--- src/rtl/vga_timing_gen.sv ---
// vga_timing_gen
//   640x480@60Hz VGA timing generator. Divides clk down to the pixel rate,
//   runs the horizontal/vertical counters and presents them as xCoord/yCoord
//   to the pixel-colour logic. It then registers the returned colour onto the
//   VGA pins together with hsync/vsync, one pixel period later.
//
// Optional feature macro: VGA_TEST_PATTERN_EN
//   When defined, a test_mode input is added. When test_mode=1, rgb_in is
//   replaced by eight 80-pixel-wide colour bars.
//
// Ports:
//   clk          system clock (100 MHz)
//   rst          synchronous, active-high reset
//   test_mode    (VGA_TEST_PATTERN_EN only) select built-in colour bars
//   rgb_in       pixel colour {blue[1:0], green[2:0], red[2:0]}
//   xCoord       horizontal count, 0..H_TOTAL-1
//   yCoord       vertical count, 0..V_TOTAL-1
//   pixel_tick   strobe on the last clk of each pixel period
//   video_on     current coordinates are inside the visible area
//   frame_start  one-clk pulse on the tick that wraps the counters to (0,0)
//   hsync/vsync  registered sync outputs, active level SYNC_ACTIVE
//   vga_red/vga_green/vga_blue  registered colour, zero during blanking

module vga_timing_gen #(
    parameter int unsigned CLK_DIV     = 4,
    parameter int unsigned H_VISIBLE   = 640,
    parameter int unsigned H_FRONT     = 16,
    parameter int unsigned H_SYNC      = 96,
    parameter int unsigned H_BACK      = 48,
    parameter int unsigned V_VISIBLE   = 480,
    parameter int unsigned V_FRONT     = 10,
    parameter int unsigned V_SYNC      = 2,
    parameter int unsigned V_BACK      = 33,
    parameter bit          SYNC_ACTIVE = 1'b0
) (
    input  logic       clk,
    input  logic       rst,
`ifdef VGA_TEST_PATTERN_EN
    input  logic       test_mode,
`endif
    input  logic [7:0] rgb_in,
    output logic [9:0] xCoord,
    output logic [9:0] yCoord,
    output logic       pixel_tick,
    output logic       video_on,
    output logic       frame_start,
    output logic       hsync,
    output logic       vsync,
    output logic [2:0] vga_red,
    output logic [2:0] vga_green,
    output logic [1:0] vga_blue
);

    localparam int unsigned H_TOTAL = H_VISIBLE + H_FRONT + H_SYNC + H_BACK;
    localparam int unsigned V_TOTAL = V_VISIBLE + V_FRONT + V_SYNC + V_BACK;

    localparam logic [4:0] DIV_LAST = 5'(CLK_DIV - 1);
    localparam logic [9:0] H_LAST   = 10'(H_TOTAL - 1);
    localparam logic [9:0] V_LAST   = 10'(V_TOTAL - 1);
    localparam logic [9:0] H_VIS    = 10'(H_VISIBLE);
    localparam logic [9:0] V_VIS    = 10'(V_VISIBLE);
    localparam logic [9:0] HS_START = 10'(H_VISIBLE + H_FRONT);
    localparam logic [9:0] HS_END   = 10'(H_VISIBLE + H_FRONT + H_SYNC);
    localparam logic [9:0] VS_START = 10'(V_VISIBLE + V_FRONT);
    localparam logic [9:0] VS_END   = 10'(V_VISIBLE + V_FRONT + V_SYNC);

    logic [4:0] div;
    logic [9:0] h;
    logic [9:0] v;
    logic       h_last;
    logic       v_last;
    logic       hs_raw;
    logic       vs_raw;
    logic [7:0] pix_colour;

    // With CLK_DIV=1, DIV_LAST is 0 and div never leaves 0, so the tick is
    // held high.
    assign pixel_tick  = (div == DIV_LAST);
    assign h_last      = (h == H_LAST);
    assign v_last      = (v == V_LAST);
    assign frame_start = pixel_tick && h_last && v_last;

    assign xCoord   = h;
    assign yCoord   = v;
    assign video_on = (h < H_VIS) && (v < V_VIS);
    assign hs_raw   = (h >= HS_START) && (h < HS_END);
    assign vs_raw   = (v >= VS_START) && (v < VS_END);

    always_ff @(posedge clk) begin
        if (rst) begin
            div <= '0;
        end else if (pixel_tick) begin
            div <= '0;
        end else begin
            div <= div + 5'd1;
        end
    end

    always_ff @(posedge clk) begin
        if (rst) begin
            h <= '0;
            v <= '0;
        end else if (pixel_tick) begin
            if (h_last) begin
                h <= '0;
                v <= v_last ? '0 : v + 10'd1;
            end else begin
                h <= h + 10'd1;
            end
        end
    end

`ifdef VGA_TEST_PATTERN_EN
    logic [2:0] bar_idx;
    logic [7:0] bar_colour;

    // Bars are 80 px wide; only indices 0..7 occur inside the visible area.
    assign bar_idx = 3'(h / 10'd80);

    always_comb begin
        bar_colour = '0;
        case (bar_idx)
            3'd0: bar_colour = 8'hFF;
            3'd1: bar_colour = 8'h3F;
            3'd2: bar_colour = 8'hF8;
            3'd3: bar_colour = 8'h38;
            3'd4: bar_colour = 8'hC7;
            3'd5: bar_colour = 8'h07;
            3'd6: bar_colour = 8'hC0;
            default: bar_colour = 8'h00;
        endcase
    end
`endif

    always_comb begin
        pix_colour = rgb_in;
`ifdef VGA_TEST_PATTERN_EN
        if (test_mode) begin
            pix_colour = bar_colour;
        end
`endif
        if (!video_on) begin
            pix_colour = '0;
        end
    end

    // Sync and colour are captured on the same tick edge, so the pins show
    // the pixel whose coordinates were presented during the previous period.
    always_ff @(posedge clk) begin
        if (rst) begin
            hsync     <= ~SYNC_ACTIVE;
            vsync     <= ~SYNC_ACTIVE;
            vga_red   <= '0;
            vga_green <= '0;
            vga_blue  <= '0;
        end else if (pixel_tick) begin
            hsync     <= hs_raw ? SYNC_ACTIVE : ~SYNC_ACTIVE;
            vsync     <= vs_raw ? SYNC_ACTIVE : ~SYNC_ACTIVE;
            vga_red   <= pix_colour[2:0];
            vga_green <= pix_colour[5:3];
            vga_blue  <= pix_colour[7:6];
        end
    end

endmodule

--- config.mk ---
export PLATFORM = asap7
export DESIGN_NAME = vga_timing_gen
export DESIGN_NICKNAME = d
export VERILOG_FILES = /design/src/rtl/vga_timing_gen.sv
export SDC_FILE = /design/constraint.sdc
export NUM_CORES = 1
export LEC_CHECK = 0
export BUFFER_PORTS_ARGS = -buffer_cell BUFx2_ASAP7_75t_R
export CELL_PAD_IN_SITES_DETAIL_PLACEMENT = 0
export CELL_PAD_IN_SITES_GLOBAL_PLACEMENT = 1
export CORE_MARGIN = 0.75
export CORE_UTILIZATION = 39
export CORNER = BC
export CTS_CLUSTER_DIAMETER = 15
export DETAILED_ROUTE_END_ITERATION = 10
export GPL_ROUTABILITY_DRIVEN = 0
export HOLD_SLACK_MARGIN = 3.0
export PLACE_DENSITY = 0.81
export SLEW_MARGIN = 30
export SYNTH_ARGS = -nofsm -noshare
export SYNTH_HDL_FRONTEND = slang
export SYNTH_SLANG_ARGS = --single-unit
--- constraint.sdc ---
# times in ps, capacitances in fF
create_clock -name clk -period 190 [get_ports clk]
set_input_delay 9.5 -clock clk [delete_from_list [all_inputs] [get_ports clk]]
set_output_delay 9.5 -clock clk [all_outputs]
set_load 0.5 [all_outputs]
Word level (Yosys, flattened, before mapping)
Index checks and enable logic that the tools add are counted.

$add $sub $neg: 3. $lt $le $gt $ge: 6. Equal/unequal tests: 3. Multiplexer cells: 5. Reduce and logical (&&, ||, !) cells: 7.

Operators with widths (count): $add 10x1->10 const B (2); $eq 10x10->1 const B (2); $lt 10x10->1 const B (2); $lt 10x9->1 const B (2); $mux 10 (2); $ge 10x10->1 const B (1); $ge 10x9->1 const B (1); $mux 8 (1); $add 5x1->5 const B (1); $eq 5x2->1 const B (1); $logic_and 1x1->1 (5); $mux 1 (2); $reduce_and 2->1 (1); $reduce_or 2->1 (1).

Flip-flop bits (word level): 35. Output and inout bits: 33.

Depth between registers and ports, before layout
Gate-level depths: netlist of run 1.

Depth in word-level cells: 3. Depth in mapped cells: 6. Mapped depth without buffers: 5.

Worst setup path before layout of run 1
No wires, ideal clock.

Path kind: reg2reg. Start point: register div[2]. End point: register v[6] (netlist: yCoord[6]). Setup time: 15.2 ps. Arrival: 165.0 ps. Data required time: 174.8 ps. Setup slack: 9.8 ps. Stages on the path, launching flop included: 6. Clock period less this slack: 180.2 ps. Cell sequence: DFFHQNx1 > AND3x1 > AND3x1 > BUFx2 > AND5x1 > OA211x2.

Word-level cells in the longest chain between the ends: 2.

Ends and longest elaborated chain: start: declaration (RTL line 67) `logic [4:0] div;`; start signal: assignment (RTL line 95) `div <= div + 5'd1;`; $eq 5x2->1 (RTL line 78) `assign pixel_tick = (div == DIV_LAST);`; $reduce_and 2->1 (no source line); end signal: assignment (RTL line 106) `v <= v_last ? '0 : v + 10'd1;`; end: declaration (RTL line 69) `logic [9:0] v;`.

Every way passes these cells. A chain may end at the register's enable or synchronous reset.

Worst setup path in the final report of run 1
Start point: register v[5] (netlist: yCoord[5]). End point: output port frame_start.

Word-level cells in the longest chain between the ends: 2.

Ends and longest elaborated chain: $eq 10x10->1 (RTL line 80) `assign v_last = (v == V_LAST);`; $logic_and 1x1->1 (RTL line 81) `assign frame_start = pixel_tick && h_last && v_last;`; end: declaration (RTL line 46) `output logic frame_start,`.

Every way passes these cells.

==> summary.md, run 1 <==
| Metric | Value |
|---|---|
| Status | `complete, but fails checks` |
| Failing checks | `setup timing` |
| Slew Viols, Final | `0` |
| Routed Antenna Nets | `0` |
| Setup total negative slack | `-2.16 ps` |
| Netlist cell types | `31` |
| Post-Syn Nets | `229` |
| VDD IR max | `4030 uV` |
| GR Util All Layers | `7.46%` |
| Post-DP Area | `33.3 sq um` |
| DRC | `0` |
| FMAX | `5200 MHz` |
| Vias in the first global route | `2190` |
| Vias/cell | `6.40` |
| Tightest hold margin | `4.48 ps` |
| Slew headroom | `79.2%` |
| PnR Total Power | `0.520 mW` |
| Post-layout net count | `316` |
| Worst-skew pair later-pin latency | `39 ps` |
| Setup WS pre-CTS | `5.57 ps` |
| Crit path largest cell delay | `44 ps` |
| Post-Synthesis Cells | `219` |
| P_leak | `25.2 nW` |
| WS Path Type | `reg -> out` |
| Bufs and invs on worst path | `2` |
| Synthesized cell area | `28.1 sq um` |
| Maximum number of pins on one net before global-route repair | `20` |
| Critical path's top delay family | `simple AND/OR/NAND/NOR gates` |
| Total number of vias | `2361` |
| Final count of negative-setup-slack endpoints | `1` |
| Max Root-Sink Buffers | `2` |
| Most used cell along the critical path | `BUFx3` |
| RSZ-0062 raised after global routing | `yes` |
| CTS tree | `done` |
| Min Clock Period, post-route | `192 ps` |
| Initial Util | `39.6%` |
| Crit Path Max Fanout | `2` |
| Die span in y | `9.99 microns` |
| Dominant synthesized flop cell | `DFFHQNx1` |
| Final Worst Setup Slack | `-2.16 ps` |
| Layout area overhead | `32.3%` |
| Asr flop ratio synth | `0%` |
| CTS buffer count | `5` |
| Initial DRC count | `39` |
| CP max stage cell | `DFFHQNx1` |
| Boundary Pins | `43` |
| Core area | `71.0 sq um` |
| Fin area | `37.2 sq um` |
| Dpl cells | `328` |
| Htree depth | `2` |
| Grt total ovfl | `0` |
| Router iterations before antenna repair | `4` |
| Die X | `9.99 microns` |
| Root Driver | `BUFx2` |
| # port buffers | `42` |
| Clock sinks | `35` |
| First-pass GRT wire length | `953 microns` |
| Element type at the critical path start | `flop` |
| Layout Skew | `3.84 ps` |
| Synth Register Bits | `35` |
| Share of cells above drive strength 1 | `48.9%` |
| Fin util | `52.4%` |
| FP Rows | `31` |
| Finished Layout Cells | `369` |
| Min-Delay Path Class | `in -> reg` |
| Clk slew on worst S/H paths | `29 ps` |
| Maxcap violations | `0` |
| Pwr/cell area | `14000 nW/um^2` |
| Drt wl/cell | `1.62 microns` |
| Dpl hpwl | `420 microns` |
| DIE AREA | `99.8 sq um` |
| WL final | `599 microns` |
| Cells along the critical path | `BUFx3 -> AND4x1 -> AND5x2 -> AND3x1 -> BUFx3` |
| Mean Syn Cell Area | `0.128 sq um` |
| Final Hold Violating Endpoints | `0` |
| Slew @ Worst Pin | `66.7 ps` |
| Antenna diodes | `0` |
| CP endpoint kind | `primary output` |
| Tcrit/Tclk final | `101%` |
| WP data required | `181 ps` |
| Crit path DAT | `183 ps` |
| Ys Warns | `1` |
| Sequential area share after synthesis | `36.3%` |
==> layout by cell type (no fill, tap or decap), types with 4 or more instances in the layout <==
cell type / netlist / final
BUFx3: 2 / 29
AO21x1: 8 / 8
NOR2x1: 9 / 8
OR5x1: 4 / 4
AND5x1: 9 / 7
OAI21x1: 5 / 5
AND4x1: 6 / 6
XNOR2x2: 4 / 4
NAND2x1: 5 / 5
OR3x1: 12 / 12
DFFHQNx1: 35 / 33
AO32x1: 9 / 9
OR4x1: 9 / 9
OR2x2: 8 / 8
INVx1: 33 / 32
AND2x2: 11 / 11
AND3x1: 12 / 11
BUFx2: 9 / 71
NOR3x1: 5 / 5
==> cells by family (layout without fill, tap and decap cells) <==
logic type	count (synthesis)	count (layout)	synth area share, %
xor gates and xnor gates	6	6	3.42
buffers and inverters	51	139	11.1
AOI/OAI and AO/OA	35	35	16.1
DFF	35	35	36.3
and+or+nand+nor	92	92	33.0
==> timing repair <==
| item | 4_1_cts | 5_1_grt |
|---|---|---|
| endpoints found under the setup margin | 1 | 1 |
| pin swaps | 2 | 0 |
| hold buffers | 24 | 1 |
| setup buffers | 5 | 4 |
| gates resized for setup | 8 | 2 |
| hold endpoints to repair | 13 | 1 |
==> area by class of cell <==
| cell class | instances | area (sq um) |
|---|---|---|
| timing repair buffer | 96 | 7.49 |
| inverter | 35 | 1.57 |
| fill | 406 | 33.8 |
| tap | 62 | 1.81 |
| clock inverter | 2 | 0.175 |
| sequential | 35 | 10.2 |
| clock buffer | 6 | 0.598 |
| multi-input combinational | 133 | 15.3 |
==> power by group <==
group	internal (mW)	switching (mW)
Combinational	0.0273	0.0206
Sequential	0.283	0.00328
Clock	0.0789	0.107
Total	0.389	0.131
==> flip-flops by register name, indices dropped and copies added (netlist names) <==
register	cells
div	5
hsync	1
vga_blue	2
vga_green	3
vga_red	3
vsync	1
xCoord	10
yCoord	10
==> worst register-to-register path: cells and delay by family, from the launching register on <==
| family | cells | stage delay (ps) |
|---|---|---|
| AND/OR/NAND/NOR | 3 | 114 |
| flip-flops | 1 | 43 |
| AO/OA/AOI/OAI | 1 | 19 |
==> worst paths after layout <==
check,startpoint,endpoint,slack [ps],cells after the start
max,yCoord[5],frame_start,-2,5
min reg2reg,vga_blue[0],vga_blue[0],47,2
max reg2reg,div[4],yCoord[8],6,4
min,rgb_in[3],vga_green[0],4,4
==> synth_stat cells, types with 3 or more instances <==
| library cell | count | area, sq um |
|---|---|---|
| OR3x1 | 12 | 1.05 |
| BUFx6f | 5 | 0.729 |
| AND5x1 | 9 | 1.05 |
| XNOR2x2 | 4 | 0.642 |
| OR2x2 | 8 | 0.700 |
| AO31x2 | 3 | 0.700 |
| AND3x1 | 12 | 1.05 |
| DFFHQNx1 | 35 | 10.2 |
| INVx1 | 33 | 1.44 |
| NOR2x1 | 9 | 0.787 |
| OAI21x1 | 5 | 0.583 |
| AND2x2 | 11 | 0.962 |
| AO32x1 | 9 | 1.05 |
| NOR3x1 | 5 | 0.802 |
| OR4x1 | 9 | 0.919 |
| BUFx2 | 9 | 0.656 |
| OR5x1 | 4 | 0.467 |
| OA31x2 | 3 | 0.656 |
| NAND2x1 | 5 | 0.437 |
| AO21x1 | 8 | 0.700 |
| OA211x2 | 3 | 0.350 |
| AND4x1 | 6 | 0.612 |
==> per-layer routing <==
layer / GRT usage [%] / wire (microns)
M2: 16.4 / 226
M3: 15.3 / 302
M4: 2.26 / 52
M5: 2.15 / 17
M6: 0 / 0
M7: 0 / 0
(Power assumes the default switching activity.)
==> run 2: changes to the inputs <==
RECOVER_POWER = 25   (was default)
==> run 2 against run 1 <==
Net effect:
- critical endpoint unchanged
- setup slack is essentially flat
- combinational power shrank 0.8%
- critical path depth is the same
- the run still ends with setup timing unresolved
- die area is the same
- core utilization is essentially flat
- via count grew 0.30%
- clock skew shrank 0.051 ps
- sequential share of layout area is essentially flat
- register-to-register slack is essentially flat
- hold slack gained 0.091 ps
- total power shrank 0.12%
==> summary.md, run 2 (synthesis results as in run 1) <==
| Metric | Value |
|---|---|
| Status | `complete, but fails checks` |
| Failing checks | `setup timing` |
| Pwr/cell area | `14000 nW/um^2 (about the same)` |
| Commonest non-fill, non-tap cells in the layout | `BUFx2 (73), DFFHQNx1 (33), INVx1 (32)` |
| M2 usage | `16.4% (unchanged)` |
| Crit Path Max Fanout | `2 (unchanged)` |
| FF-to-FF Start | `div[4]` |
| # port buffers | `42 (unchanged)` |
| Layout Skew | `3.79 ps (-0.0505 ps)` |
| WS Path Type | `reg -> out` |
| Core area | `71.0 sq um (unchanged)` |
| Slew Viols, Final | `0 (unchanged)` |
| Maximum number of pins on one net before global-route repair | `20 (unchanged)` |
| Final Worst Setup Slack | `-2.16 ps (-0.00150 ps)` |
| Setup total negative slack | `-2.16 ps (-0.00150 ps)` |
| CP endpoint kind | `primary output` |
| Vias in the first global route | `2190 (unchanged)` |
| Post-layout net count | `316 (unchanged)` |
| Seq pwr share | `55.1% (about the same)` |
| Layout area overhead | `32.2% (about the same)` |
| Sw Ratio | `25.2% (about the same)` |
| Min Clock Period, post-route | `192 ps (+0.00150 ps)` |
| Clock sinks | `35 (unchanged)` |
| Most used cell along the critical path | `BUFx3` |
| Final Hold Violating Endpoints | `0 (unchanged)` |
| Worst r2r path cells | `4 (unchanged)` |
| DRC | `0 (unchanged)` |
| GR Util All Layers | `7.46% (unchanged)` |
| Worst-skew pair later-pin latency | `39 ps (about the same)` |
| WP data required | `181 ps (about the same)` |
| Max Root-Sink Buffers | `2 (unchanged)` |
| Critical path's top delay family | `simple AND/OR/NAND/NOR gates` |
| Setup WS pre-CTS | `5.57 ps (unchanged)` |
| Fillers | `403 (-0.74%)` |
| Worst reg2reg setup slack | `6 ps (about the same)` |
| Grt total ovfl | `0 (unchanged)` |
| Tcrit/Tclk final | `101% (about the same)` |
| Min-Delay Path Class | `in -> reg` |
| WL final | `600 microns (+0.17%)` |
| DIE AREA | `99.8 sq um (unchanged)` |
| Worst hold path endpoint | `vga_green[0]` |
| Antenna diodes | `0 (unchanged)` |
| Root Driver | `BUFx2` |
| Bufs and invs on worst path | `2 (unchanged)` |
| P_leak | `25.1 nW (-0.19%)` |
| Vias/cell | `6.42 (+0.30%)` |
| FMAX | `5200 MHz (about the same)` |
| Hold depth | `4 (unchanged)` |
| NetSw | `0.131 mW (-0.20%)` |
| Int Power | `0.389 mW (about the same)` |
| Element type at the critical path start | `flop` |
| Global routing usage on M3 | `15.3% (unchanged)` |
| Finished Layout Cells | `369 (unchanged)` |
| Dpl hpwl | `420 microns (unchanged)` |
| Clock power frac | `35.8% (about the same)` |
| Drt wl/cell | `1.63 microns (+0.17%)` |
| First-pass GRT wire length | `953 microns (unchanged)` |
| Comb power frac | `9.1% (about the same)` |
| Total number of vias | `2368 (+0.30%)` |
| CP max stage cell | `DFFHQNx1` |
| CTS buffer count | `5 (unchanged)` |
| Slew @ Worst Pin | `66.5 ps (-0.160 ps)` |
| CTS tree | `done` |
| Initial DRC count | `49 (+26%)` |
| Share of cells above drive strength 1 | `48.9% (unchanged)` |
| Die span in y | `9.99 microns (unchanged)` |
| Initial Util | `39.6% (unchanged)` |
| Clk slew on worst S/H paths | `29 ps (about the same)` |
| Cells along the critical path | `BUFx3 -> AND4x1 -> AND5x2 -> AND3x1 -> BUFx3` |
| RSZ-0062 raised after global routing | `yes` |
| Crit path DAT | `183 ps (about the same)` |
| Slew headroom | `79.2% (about the same)` |
| VDD IR max | `4030 uV (about the same)` |
| Final count of negative-setup-slack endpoints | `1 (unchanged)` |
| RR Endpoint | `yCoord[8]` |
| Routed Antenna Nets | `0 (unchanged)` |
| Maxcap violations | `0 (unchanged)` |
| Dpl cells | `328 (unchanged)` |
| Grt peak-use layer | `M2` |
| Commonest non-fill, non-tap cell in the layout | `BUFx2` |
| Die X | `9.99 microns (unchanged)` |
| Htree depth | `2 (unchanged)` |
| Boundary Pins | `43 (unchanged)` |
| Crit path largest cell delay | `44 ps (about the same)` |
| Router iterations before antenna repair | `4 (unchanged)` |
| Hold path start | `rgb_in[3]` |
| FP Rows | `31 (unchanged)` |
| M4 Track Usage GR | `2.26% (unchanged)` |
==> run 2: changes by cell type in the layout (fill, tap and decap cells not counted) <==
cell   change
BUFx2      +2
BUFx3      -2
==> run 2: stage by stage <==
step | hold slack (ps) | util [%] | instance area (sq um) | power, mW
2_1_floorplan | 12.1 | - | 28.1 | 0.322
3_3_place_gp | 23.9 | 46.9 | 33.3 | 0.333
3_5_place_dp | 23.9 | 46.9 | 33.3 | 0.333
4_1_cts | 3.09 | 51.8 | 36.7 | 0.518
5_1_grt | 3.16 | 52.4 | 37.2 | 0.530
6_report | 4.57 | 52.4 | 37.2 | 0.519
==> run 2: timing repair <==
action,4_1_cts,5_1_grt
gates resized for setup,8,2
hold buffers,24,1
setup buffers,5,4
pin swaps,2,0
setup endpoints to repair,1,1
endpoints found under the hold margin,13,1
==> run 2: worst min-delay path: stages <==
cell,delay (ps)
BUFx2,11
BUFx2,12
BUFx2,12
AO32x1,13
==> run 2: metal layers <==
layer | wire [microns] | part of all wire, %
M7 | 0 | 0
M6 | 0 | 0
M5 | 17 | 2.8
M4 | 52 | 8.7
M3 | 302 | 50
M2 | 226 | 38
==> run 2: final cells by class <==
cell class / instances / area [sq um] / share of cell area (%)
Clock inverter: 2 / 0.175 / 0.471
Timing Repair Buffer: 96 / 7.46 / 20.1
Clock buffer: 6 / 0.598 / 1.61
Sequential cell: 35 / 10.2 / 27.5
Inverter: 35 / 1.57 / 4.24
Multi-Input combinational cell: 133 / 15.3 / 41.2
Tap cell: 62 / 1.81 / 4.86
==> run 2: how the worst max path moves through the flow <==
stage / to / slack, ps / cells past startpoint / start
2_1_floorplan: yCoord[6] / 10 / 5 / div[2]
3_3_place_gp: yCoord[6] / 5 / 4 / div[0]
3_5_place_dp: yCoord[6] / 6 / 4 / div[0]
4_1_cts: frame_start / -2 / 5 / yCoord[4]
5_1_grt: frame_start / -8 / 5 / yCoord[5]
6_report: frame_start / -2 / 5 / yCoord[5]
==> run 2: power groups by stage <==
| stage | combinational, mW | sequential [mW] | clock (mW) |
|---|---|---|---|
| after floorplan | 0.0238 | 0.298 | 0 |
| after global placement | 0.0351 | 0.298 | 0 |
| after detailed placement | 0.0352 | 0.298 | 0 |
| after CTS | 0.0474 | 0.286 | 0.185 |
| after global routing | 0.0498 | 0.286 | 0.194 |
| final | 0.0475 | 0.286 | 0.186 |
==> run 3: changes to the inputs <==
MAX_ROUTING_LAYER = M5   (was default)
==> run 3 against run 2 <==
Net effect:
- the flow still finishes with violations (setup timing)
- setup slack better by 2.0 ps
- core utilization shrank 0.41 points
- die area is the same
- fmax is 1.0% higher
- total power is 0.32% lower
- critical path depth stayed put
- highest routed layer unchanged
==> summary.md, run 3 (synthesis results as in run 1) <==
| Metric | Value |
|---|---|
| WL final | `583 microns (-2.8%)` |
| VDD IR max | `3020 uV (-25%)` |
| First-pass GRT wire length | `944 microns (-0.94%)` |
| FP Rows | `31 (unchanged)` |
| Grt total ovfl | `0 (unchanged)` |
| Slew @ Worst Pin | `64.8 ps (-1.70 ps)` |
| Most used cell along the critical path | `BUFx3` |
| Commonest non-fill, non-tap cell in the layout | `BUFx2` |
| Post-DP Area | `33.3 sq um (unchanged)` |
| Setup total negative slack | `-0.204 ps (+1.96 ps)` |
| PnR Total Power | `0.517 mW (-0.32%)` |
| Vias/cell | `6.24 (-2.7%)` |
| Setup WS pre-CTS | `5.01 ps (-0.554 ps)` |
| Pwr/cell area | `14000 nW/um^2 (+0.46%)` |
| M2 usage | `16.3% (-0.076 points)` |
| DRC | `0 (unchanged)` |
| Min-Delay Path Class | `in -> reg` |
| Final Worst Setup Slack | `-0.204 ps (+1.96 ps)` |
| Crit path largest cell delay | `43 ps (about the same)` |
| Clk slew on worst S/H paths | `27 ps (-2 ps)` |
| Layout area overhead | `31.2%` |
| Share of cells above drive strength 1 | `48.2% (-0.68 points)` |
| Max Root-Sink Buffers | `2 (unchanged)` |
| CP max stage cell | `DFFHQNx1` |
| RSZ-0062 raised after global routing | `yes` |
| Die X | `9.99 microns (unchanged)` |
| Failing checks | `setup timing` |
| Root Driver | `BUFx2` |
| DIE AREA | `99.8 sq um (unchanged)` |
| Slew Viols, Final | `0 (unchanged)` |
| Crit Path Max Fanout | `2 (unchanged)` |
| Vias in the first global route | `2216 (+1.2%)` |
| Initial Util | `39.6% (unchanged)` |
| Slew headroom | `79.7% (+0.53 points)` |
| Dpl hpwl | `430 microns (+2.5%)` |
| Global routing usage on M3 | `15.0% (-0.38 points)` |
| Final count of negative-setup-slack endpoints | `1 (unchanged)` |
| # port buffers | `42 (unchanged)` |
| Final Hold Violating Endpoints | `0 (unchanged)` |
| Core area | `71.0 sq um (unchanged)` |
| FMAX | `5260 MHz (+1.0%)` |
| GR Util All Layers | `9.55% (+2.1 points)` |
| M4 Track Usage GR | `2.06% (-0.21 points)` |
| Crit path DAT | `181 ps (-2 ps)` |
| CTS buffer count | `5 (unchanged)` |
| Commonest non-fill, non-tap cells in the layout | `BUFx2 (66), DFFHQNx1 (33), INVx1 (32)` |
| Layout Skew | `3.65 ps (-0.132 ps)` |
| Antenna diodes | `0 (unchanged)` |
| CP endpoint kind | `primary output` |
| Grt peak-use layer | `M2` |
| Routed Antenna Nets | `0 (unchanged)` |
| CTS tree | `done` |
| Clock sinks | `35 (unchanged)` |
| Cells along the critical path | `BUFx3 -> AND4x1 -> AND5x2 -> AND3x1 -> BUFx3` |
| Total number of vias | `2278 (-3.8%)` |
| P_leak | `25.0 nW (-0.49%)` |
| Router iterations before antenna repair | `4 (unchanged)` |
| WS Path Type | `reg -> out` |
| Boundary Pins | `43 (unchanged)` |
| Fillers | `394 (-2.2%)` |
| Min Clock Period, post-route | `190 ps (-1.96 ps)` |
| Initial DRC count | `42 (-14%)` |
| Maximum number of pins on one net before global-route repair | `20 (unchanged)` |
| Fin util | `52.0% (-0.41 points)` |
| Tcrit/Tclk final | `100% (-1.0 points)` |
| Fin area | `36.9 sq um (-0.78%)` |
| WP data required | `181 ps (about the same)` |
| Die span in y | `9.99 microns (unchanged)` |
| Htree depth | `2 (unchanged)` |
| Element type at the critical path start | `flop` |
| Post-layout net count | `312 (-1.3%)` |
| Drt wl/cell | `1.60 microns (-1.8%)` |
| Maxcap violations | `0 (unchanged)` |
| Status | `complete, but fails checks` |
| Worst-skew pair later-pin latency | `39 ps (about the same)` |
## run 3: cell count changes in the layout (fill, tap and decap cells not counted), sizes merged
cell / previous run / this run
BUF: 102 / 99
INV: 37 / 36
## run 3: power breakdown
group          internal (mW)  switching, mW
registers              0.283        0.00276
logic                 0.0261         0.0209
clock network         0.0867         0.0984
## run 3: final cells by class
cell class	count	area [sq um]	area share, %
Multi-Input combinational cell	133	15.3	41.5
Sequential cell	35	10.2	27.8
Timing Repair Buffer	92	7.16	19.4
Tap cell	62	1.81	4.90
Inverter	35	1.57	4.27
Clock buffer	7	0.714	1.94
Clock inverter	1	0.0729	0.198
## run 3: worst max-delay path: cells and delay by family (launching register included)
family	cells	cell delay, ps
DFF	1	43
buffers and inverters	2	28
and+or+nand+nor	3	70
## run 3: layer usage
layer / part of all wire (%) / vias up / wire length [microns]
M4: 7.4 / 28 / 43
M1: - / 936 / -
M5: 3.6 / 0 / 21
M2: 39 / 1197 / 229
M3: 49 / 117 / 288
M7: 0 / - / 0
M6: 0 / 0 / 0
## run 3: final timing paths
kind	slack, ps	cells past startpoint	from	end
worst max-delay path	-0.2	5	yCoord[5]	frame_start
worst max register to register	4	4	div[4]	yCoord[6]
worst min register to register	46	2	vga_blue[0]	vga_blue[0]
worst min-delay path	4	3	rst	vsync
## run 3: metrics by stage
stage	cells	hold slack [ps]
after CTS	359	4.06
after global placement	328	23.9
after global routing	365	3.30
after detailed placement	328	23.9
after floorplan	219	12.1
final	365	4.27
## run 3: repair_timing
item | 4_1_cts | 5_1_grt
setup buffers | 6 | 4
hold buffers | 17 | 2
resized for setup | 8 | 1
pin swaps | 2 | 0
endpoints found under the setup margin | 1 | 1
hold endpoints to repair | 13 | 2
cloned | 0 | 0
